[src/rtl/puf_response_sampler.sv]
// Arbiter-PUF response sampler: evaluates each LFSR challenge NSAMP times,
// majority-votes each bit and hands out response, instability mask and challenge.
module puf_response_sampler #(
    parameter int NSAMP      = 5,
    parameter int CLR_CYC    = 2,
    parameter int SETTLE_CYC = 4,
    parameter int N_CHAL     = 16
) (
    input  logic        clk,
    input  logic        clear,
    input  logic        start,
    input  logic [31:0] seed,
    output logic [31:0] puf_C,
    output logic        puf_clr,
    input  logic [31:0] puf_O,
    output logic [31:0] resp,
    output logic [31:0] resp_mask,
    output logic [31:0] resp_chal,
    output logic        resp_valid,
    input  logic        resp_ready,
    output logic        busy,
    output logic        done
);

    localparam int CW = $clog2(NSAMP + 1);
    localparam logic [CW-1:0] CNT_ALL  = CW'(NSAMP);
    localparam logic [CW-1:0] CNT_HALF = CW'(NSAMP / 2);
    localparam logic [15:0]   TMR_CLR  = 16'(CLR_CYC - 1);
    localparam logic [15:0]   TMR_SET  = 16'(SETTLE_CYC - 1);
    localparam logic [3:0]    LAST_SMP = 4'(NSAMP - 1);
    localparam logic [15:0]   LAST_CHL = 16'(N_CHAL - 1);

    typedef enum logic [2:0] {
        S_IDLE,
        S_ARM,
        S_SETTLE,
        S_SAMPLE,
        S_DONE_WAIT
    } state_t;

    state_t          state_q, state_d;
    logic [15:0]     tmr_q, tmr_d;
    logic [3:0]      sample_idx_q, sample_idx_d;
    logic [15:0]     chal_idx_q, chal_idx_d;
    logic [31:0]     puf_c_q, puf_c_d;
    logic [CW-1:0]   cnt_q [32];
    logic [CW-1:0]   cnt_d [32];
    logic [31:0]     resp_q, resp_d;
    logic [31:0]     mask_q, mask_d;
    logic [31:0]     chal_q, chal_d;
    logic            valid_q, valid_d;
    logic            done_q, done_d;

    function automatic logic [31:0] lfsr_step(input logic [31:0] c);
        return {c[30:0], c[31] ^ c[21] ^ c[1] ^ c[0]};
    endfunction

    always_comb begin
        state_d      = state_q;
        tmr_d        = tmr_q;
        sample_idx_d = sample_idx_q;
        chal_idx_d   = chal_idx_q;
        puf_c_d      = puf_c_q;
        cnt_d        = cnt_q;
        resp_d       = resp_q;
        mask_d       = mask_q;
        chal_d       = chal_q;
        valid_d      = valid_q;
        done_d       = 1'b0;

        case (state_q)
            S_IDLE: begin
                if (start) begin
                    puf_c_d      = (seed == 32'h0) ? 32'h0000_0001 : seed;
                    sample_idx_d = '0;
                    chal_idx_d   = '0;
                    for (int i = 0; i < 32; i++) cnt_d[i] = '0;
                    tmr_d        = TMR_CLR;
                    state_d      = S_ARM;
                end
            end
            S_ARM: begin
                if (tmr_q == 16'h0) begin
                    tmr_d   = TMR_SET;
                    state_d = S_SETTLE;
                end else begin
                    tmr_d = tmr_q - 16'h1;
                end
            end
            S_SETTLE: begin
                if (tmr_q == 16'h0) begin
                    state_d = S_SAMPLE;
                end else begin
                    tmr_d = tmr_q - 16'h1;
                end
            end
            S_SAMPLE: begin
                for (int i = 0; i < 32; i++) cnt_d[i] = cnt_q[i] + CW'(puf_O[i]);
                if (sample_idx_q == LAST_SMP) begin
                    // Vote on the counts that already include this final sample.
                    for (int i = 0; i < 32; i++) begin
                        resp_d[i] = (cnt_d[i] > CNT_HALF);
                        mask_d[i] = (cnt_d[i] != '0) && (cnt_d[i] != CNT_ALL);
                    end
                    chal_d  = puf_c_q;
                    valid_d = 1'b1;
                    state_d = S_DONE_WAIT;
                end else begin
                    sample_idx_d = sample_idx_q + 4'h1;
                    tmr_d        = TMR_CLR;
                    state_d      = S_ARM;
                end
            end
            S_DONE_WAIT: begin
                if (valid_q && resp_ready) begin
                    valid_d = 1'b0;
                    if (chal_idx_q == LAST_CHL) begin
                        done_d  = 1'b1;
                        state_d = S_IDLE;
                    end else begin
                        chal_idx_d   = chal_idx_q + 16'h1;
                        puf_c_d      = lfsr_step(puf_c_q);
                        sample_idx_d = '0;
                        for (int i = 0; i < 32; i++) cnt_d[i] = '0;
                        tmr_d        = TMR_CLR;
                        state_d      = S_ARM;
                    end
                end
            end
            default: state_d = S_IDLE;
        endcase
    end

    always_ff @(posedge clk or posedge clear) begin
        if (clear) begin
            state_q      <= S_IDLE;
            tmr_q        <= '0;
            sample_idx_q <= '0;
            chal_idx_q   <= '0;
            puf_c_q      <= '0;
            for (int i = 0; i < 32; i++) cnt_q[i] <= '0;
            resp_q       <= '0;
            mask_q       <= '0;
            chal_q       <= '0;
            valid_q      <= 1'b0;
            done_q       <= 1'b0;
        end else begin
            state_q      <= state_d;
            tmr_q        <= tmr_d;
            sample_idx_q <= sample_idx_d;
            chal_idx_q   <= chal_idx_d;
            puf_c_q      <= puf_c_d;
            cnt_q        <= cnt_d;
            resp_q       <= resp_d;
            mask_q       <= mask_d;
            chal_q       <= chal_d;
            valid_q      <= valid_d;
            done_q       <= done_d;
        end
    end

    assign puf_C      = puf_c_q;
    assign puf_clr    = !((state_q == S_SETTLE) || (state_q == S_SAMPLE));
    assign resp       = resp_q;
    assign resp_mask  = mask_q;
    assign resp_chal  = chal_q;
    assign resp_valid = valid_q;
    assign busy       = (state_q != S_IDLE);
    assign done       = done_q;

endmodule
[config.mk]
export PLATFORM = asap7
export DESIGN_NAME = puf_response_sampler
export DESIGN_NICKNAME = d
export VERILOG_FILES = /design/src/rtl/puf_response_sampler.sv
export SDC_FILE = /design/constraint.sdc
export NUM_CORES = 1
export LEC_CHECK = 0
export ABC_CLOCK_PERIOD_IN_PS = 577
export BUFFER_PORTS_ARGS = -buffer_cell BUFx2_ASAP7_75t_R
export CORE_MARGIN = 1.5
export CORE_UTILIZATION = 37
export CORNER = BC
export DETAILED_ROUTE_END_ITERATION = 6
export GPL_TIMING_DRIVEN = 0
export SYNTH_ARGS = -nofsm -noshare
export SYNTH_HDL_FRONTEND = slang
export SYNTH_SLANG_ARGS = --single-unit
[constraint.sdc]
# times in ps, capacitances in fF
create_clock -name clk -period 577 [get_ports clk]
set_input_delay 28.85 -clock clk [delete_from_list [all_inputs] [get_ports clk]]
set_output_delay 28.85 -clock clk [all_outputs]
set_load 0.5 [all_outputs]
# Word-level counts from Yosys, hierarchy flattened
# Index checks and enable logic that the tools add are counted.
[word_totals]
wordCells = 278
output_inout_bits = 132
reg_bits = 265
inputBits = 68
[classes]
order_cmp = 32
n_eq_ne = 46
n_mux = 38
addsub = 35
n_reduce_logical = 82
bitwise = 3
[ops]
columns = ["operator", "count"]
rows = [
  ["96-bit two-way mux", 3],
  ["96-bit one-hot mux with 3 select lines", 1],
  ["16-bit two-way mux", 9],
  ["32-bit two-way mux", 4],
  ["3-bit nonzero test", 34],
  ["3-bit by 1-bit adder with 3-bit output", 32],
  ["3-bit by 2-bit greater-than comparator with 1-bit output (second input constant)", 32],
  ["3-bit != test (second input constant)", 32],
  ["16-bit one-hot mux with 5 select lines", 1],
  ["32-bit one-hot mux with 2 select lines", 1],
  ["1-bit logical AND", 33],
  ["32-bit zero test", 1],
  ["16-bit one-hot mux with 2 select lines", 1],
  ["16-bit by 1-bit adder with 16-bit output (second input constant)", 1],
  ["16-bit by 4-bit == test with 1-bit output (second input constant)", 1],
  ["16-bit zero test", 1],
  ["4-bit two-way mux", 4],
  ["2-bit != test (second input constant)", 8],
  ["16-bit by 1-bit subtractor with 16-bit output (second input constant)", 1],
  ["3-bit two-way mux", 5],
  ["3-bit one-hot mux with 5 select lines", 1],
  ["4-bit one-hot mux with 3 select lines", 1],
  ["4-bit AND reduction", 3],
  ["3-bit by 2-bit == test with 1-bit output (second input constant)", 2],
  ["other kinds (16)", 24],
]

# Longest topological paths before layout
[logic_depth]
ltp_word = 6
depth_mapped = 9
mapped_depth_nobuf = 6

# Worst setup path after synthesis
# Ideal clock, no wire load.
[synth_path]
kind = "register to register"
start = "register chal_idx_q[1]"
end = "register chal_idx_q[15]"
synth_period_minus_slack_ps = 248.0
required_ps = 562.4
path_stages_with_launch = 8
arrival_time_ps = 233.4
setup_slack_ps = 329.0
setup_ps = 14.6
n_path_buf = 1
path_cell_list = "DFFASRHQNx1 > OR4x2 > OR5x1 > BUFx3 > OR4x1 > OR3x1 > XOR2x2 > AND2x4"
[synth_between]
elab_chain_len = 4
word_cells_on_any_way = 7
cone_classes = "add/sub: 1; eq/ne: 2; mux: 3; reduce/logical: 1"
[synth_lines]
columns = ["item", "line_no", "text"]
rows = [
  ["from (decl)", "44", "logic [15:0] chal_idx_q, chal_idx_d;"],
  ["from (signal assigned)", "151", "chal_idx_q <= chal_idx_d;"],
  ["16-bit by 1-bit adder with 16-bit output", "121", "chal_idx_d = chal_idx_q + 16'h1;"],
  ["16-bit two-way mux", "117", "if (chal_idx_q == LAST_CHL) begin"],
  ["16-bit two-way mux", "115", "if (valid_q && resp_ready) begin"],
  ["16-bit one-hot mux with 2 select lines", "71", "case (state_q)"],
]
# Several ways; a longest one is shown, not always the timed one. The select of a mux whose other input is x is not followed.
# A chain may end at the register's enable or synchronous reset.

# Worst setup path in the final report
[layout_path]
start = "register state_q[2]"
end = "register cnt_q[27] (netlist bit)"
[layout_between]
elab_chain_len = 3
word_cells_on_any_way = 9
cone_classes = "eq/ne: 5; mux: 1; reduce/logical: 3"
[layout_lines]
columns = ["item", "line_no", "text"]
rows = [
  ["from (decl)", "41", "state_t state_q, state_d;"],
  ["from (signal assigned)", "148", "state_q <= state_d;"],
  ["3-bit == test, or another cell as far along", "71", ""],
  ["2-bit != test (no source line) / 3-bit nonzero test (equally long branches)", "-", ""],
  ["4-bit AND reduction (no source line)", "-", ""],
  ["to (signal assigned)", "153", "cnt_q <= cnt_d;"],
  ["to (decl)", "46", "logic [CW-1:0] cnt_q [32];"],
]
# Several ways; a longest one is shown, not always the timed one.

==> results_dict.tcl <==
set metrics [dict create \
    run_status "completed" \
    areaGrowthSynthToFinish_pct 20.5 \
    drtPass1Iterations 4 \
    critPathArrivalTime_ps 315 \
    via_per_inst 7.21 \
    finalMaxSlewViolations 0 \
    cp-end-kind "flip-flop" \
    grt_start_max_net_pins 61 \
    period_share_pct 46.3 \
    ant_nets 0 \
    dpl.hpwl_mm 3.88 \
    synth_area_leader_cell "DFFASRHQNx1" \
    finalSetupTns_ps 0 \
    chipWidth_um 27.4 \
    ys_seq_area_share_pct 45.5 \
    clockRootBuffer "BUFx8" \
    path_delay_family "compound AO/OA/AOI/OAI gates" \
    r2r-start "state_q[2]$_DFFE_PP0P_" \
    start_kind "flip-flop" \
    dr.first_iter.drc_count 322 \
    grt_pass1_vias 14899 \
    overflow 0 \
    synth.most_common_cell "DFFASRHQNx1" \
    hold_violations 0 \
    multi_input_area_um2 103 \
    hold_class "primary input to flip-flop" \
    place_congestion 0.566 \
    avgRoutedWirePerCell_um 2.31 \
    ys_top_cells_by_count "DFFASRHQNx1 (265), AO21x1 (264), INVx1 (218)" \
    hp-start "puf_O[30]" \
    drive_gt1_share_pct 28.8 \
    cp_num_buf_inv 2 \
    synth_top_area_share_pct 45.5 \
    pre_cts_slack_ps 316 \
    synth_cells 1566 \
    worstPathMaxFanout 10 \
    fp.coreArea_um2 593 \
    fin_nets 2196 \
    highest_layer "M5" \
    maxCapViolations 0 \
    clk_pin_slew_ps 17 \
    io_pins 200 \
    cts_buffers 17 \
    regArea_um2 100 \
    clk_latency_ps 67 \
    routed_wl_mm 5.36 \
    wl_m3_mm 2.61 \
    crit_path_cell_trace "BUFx2 > NAND2x1 > OA31x2 > NOR2x1 > OAI21x1 > BUFx2 > AO21x1 > AO21x1" \
    port_buffers 199 \
    die_area_um2 752 \
    holdWs_ps 1.65 \
    fmax_mhz 3740 \
    crit_path_start "state_q[2]$_DFFE_PP0P_" \
    yosysWarnings 1 \
    initial_utilization_pct 37.2 \
    vias 16721 \
    max_stage_delay_ps 42 \
    crit_type "flip-flop to flip-flop" \
    cp_slowest_cell "DFFASRHQNx1" \
    synth.avg_cell_area_um2 0.141 \
    ys_async_sr_fraction_pct 100 \
    max-vdd-ir-drop_mv 2.23 \
    rows 90 \
    synth_seq_cells 265 \
    fillers 2961 \
    power_density_nw_per_um2 4450 \
    synth_ff_type "DFFASRHQNx1" \
    grt_usage_pct 8.37 \
    synthTopCellsByArea "DFFASRHQNx1 (46%), AO21x1 (10%), INVx1 (4.3%), NAND2x1 (3.8%), AOI21x1 (3.5%)" \
    skew_ps 7.42 \
    max-slew-margin-rel_pct 68.1 \
    h-tree-depth 1 \
    clockBufferDepth 3 \
    grt_pass1_wl_mm 8.23 \
    cts.sinks 265 \
    critPathRequiredTime_ps 625 \
    final-setup-viol-count 0 \
    worstMarginPinSlew_ps 102 \
    rsz0062_at_grt "no" \
    wl_m2_mm 2.10 \
    cts_setup_buffers 0 \
    drc_errors 0 \
    fin_crit_ps 267 \
    cts_tree "built" \
    dieHeight_um 27.4 \
    setup_slack_ps 310 \
    syn_area_um2 221 \
    p_leak_nw 154 \
    diodes 0 \
    ys_types 38 \
    dr_wl_m4_um 480 \
]
[path summary, 6_finish.rpt]
check                                           endpoint  slack (ps)  depth (start not counted)
worst min register to register     tmr_q[15]$_DFFE_PP0P_          37                          1
worst max register to register     cnt_q[27]$_DFFE_PP0P_         310                          8
max in group asynchronous       resp_mask[4]$_DFFE_PP0P_         486                          6
worst min-delay path                cnt_q[3]$_DFFE_PP0P_           2                          4
worst max-delay path               cnt_q[27]$_DFFE_PP0P_         310                          8
min in group asynchronous          cnt_q[42]$_DFFE_PP0P_          11                          5
[worst min-delay path, stage by stage]
cell and delay, ps:
BUFx2 10, BUFx2 17, AND3x1 13, AO21x1 12
[kinds of logic after synthesis]
family | after synthesis | synth area share (%)
compound gates | 570 | 28.0
flops | 265 | 45.5
simple gates | 344 | 14.1
other cells | 1 | 0.0198
xor+xnor | 61 | 4.43
buf+inv | 325 | 7.99
[registers in the layout, indices dropped and copies added (netlist names)]
name,count
state_q,3
puf_C,32
tmr_q,16
resp_chal,32
cnt_q,96
chal_idx_q,16
done,1
sample_idx_q,4
resp_mask,32
resp,32
resp_valid,1
[timing repair]
item                                   4_1_cts  5_1_grt
hold buffers                                73        2
gates resized for setup                      0        0
endpoints found under the hold margin      117        2
[power by group]
group          leakage (nW)  total, mW  switching [mW]  internal (mW)
clock network          6.33      0.558           0.256          0.302
registers              30.7      0.508         0.00447          0.503
logic                   117      0.116          0.0675         0.0487
[cell usage in the layout (no fill, tap or decap), types with 13 or more instances in the layout]
master and count:
XNOR2x2 45, INVx1 217, XOR2x2 16, OR3x1 66, BUFx3 13, OAI22x1 24, BUFx2 371, AND2x2 26
TIEHIx1 265, NAND2x1 96, AOI211x1 44, AOI21x1 67, AO21x1 264, BUFx16f 19, OAI21x1 58, OA211x2 53
AND3x1 82, NOR2x1 39, DFFASRHQNx1 265, OA21x2 50
[layer usage]
metal,vias up,track usage [%]
M1,6162,-
M2,9541,20.4
M3,870,16.7
M4,148,1.84
M5,0,1.85
M6,0,0
M7,-,0
[final cells by class]
| cell class | count | share of cell area [%] |
|---|---|---|
| Clock inverter | 3 | 0.181 |
| Inverter | 218 | 3.60 |
| Timing Repair Buffer | 279 | 8.12 |
| Clock buffer | 26 | 2.35 |
| Tap cell | 180 | 1.97 |
| Multi-Input combinational cell | 975 | 38.6 |
| Tie cell | 265 | 4.36 |
| Buffer | 107 | 3.05 |
| Sequential cell | 265 | 37.8 |
[stage by stage]
stage / area [um^2] / total power [mW] / instances / utilization, %
after floorplan: 232 / 0.598 / 1830 / -
after global placement: 252 / 0.635 / 2209 / 42.5
after detailed placement: 254 / 0.624 / 2214 / 42.8
after CTS: 266 / 1.19 / 2316 / 44.8
after global routing: 266 / 1.22 / 2318 / 44.8
final: 266 / 1.18 / 2318 / 44.8
Power figures use the tool's default switching activity.
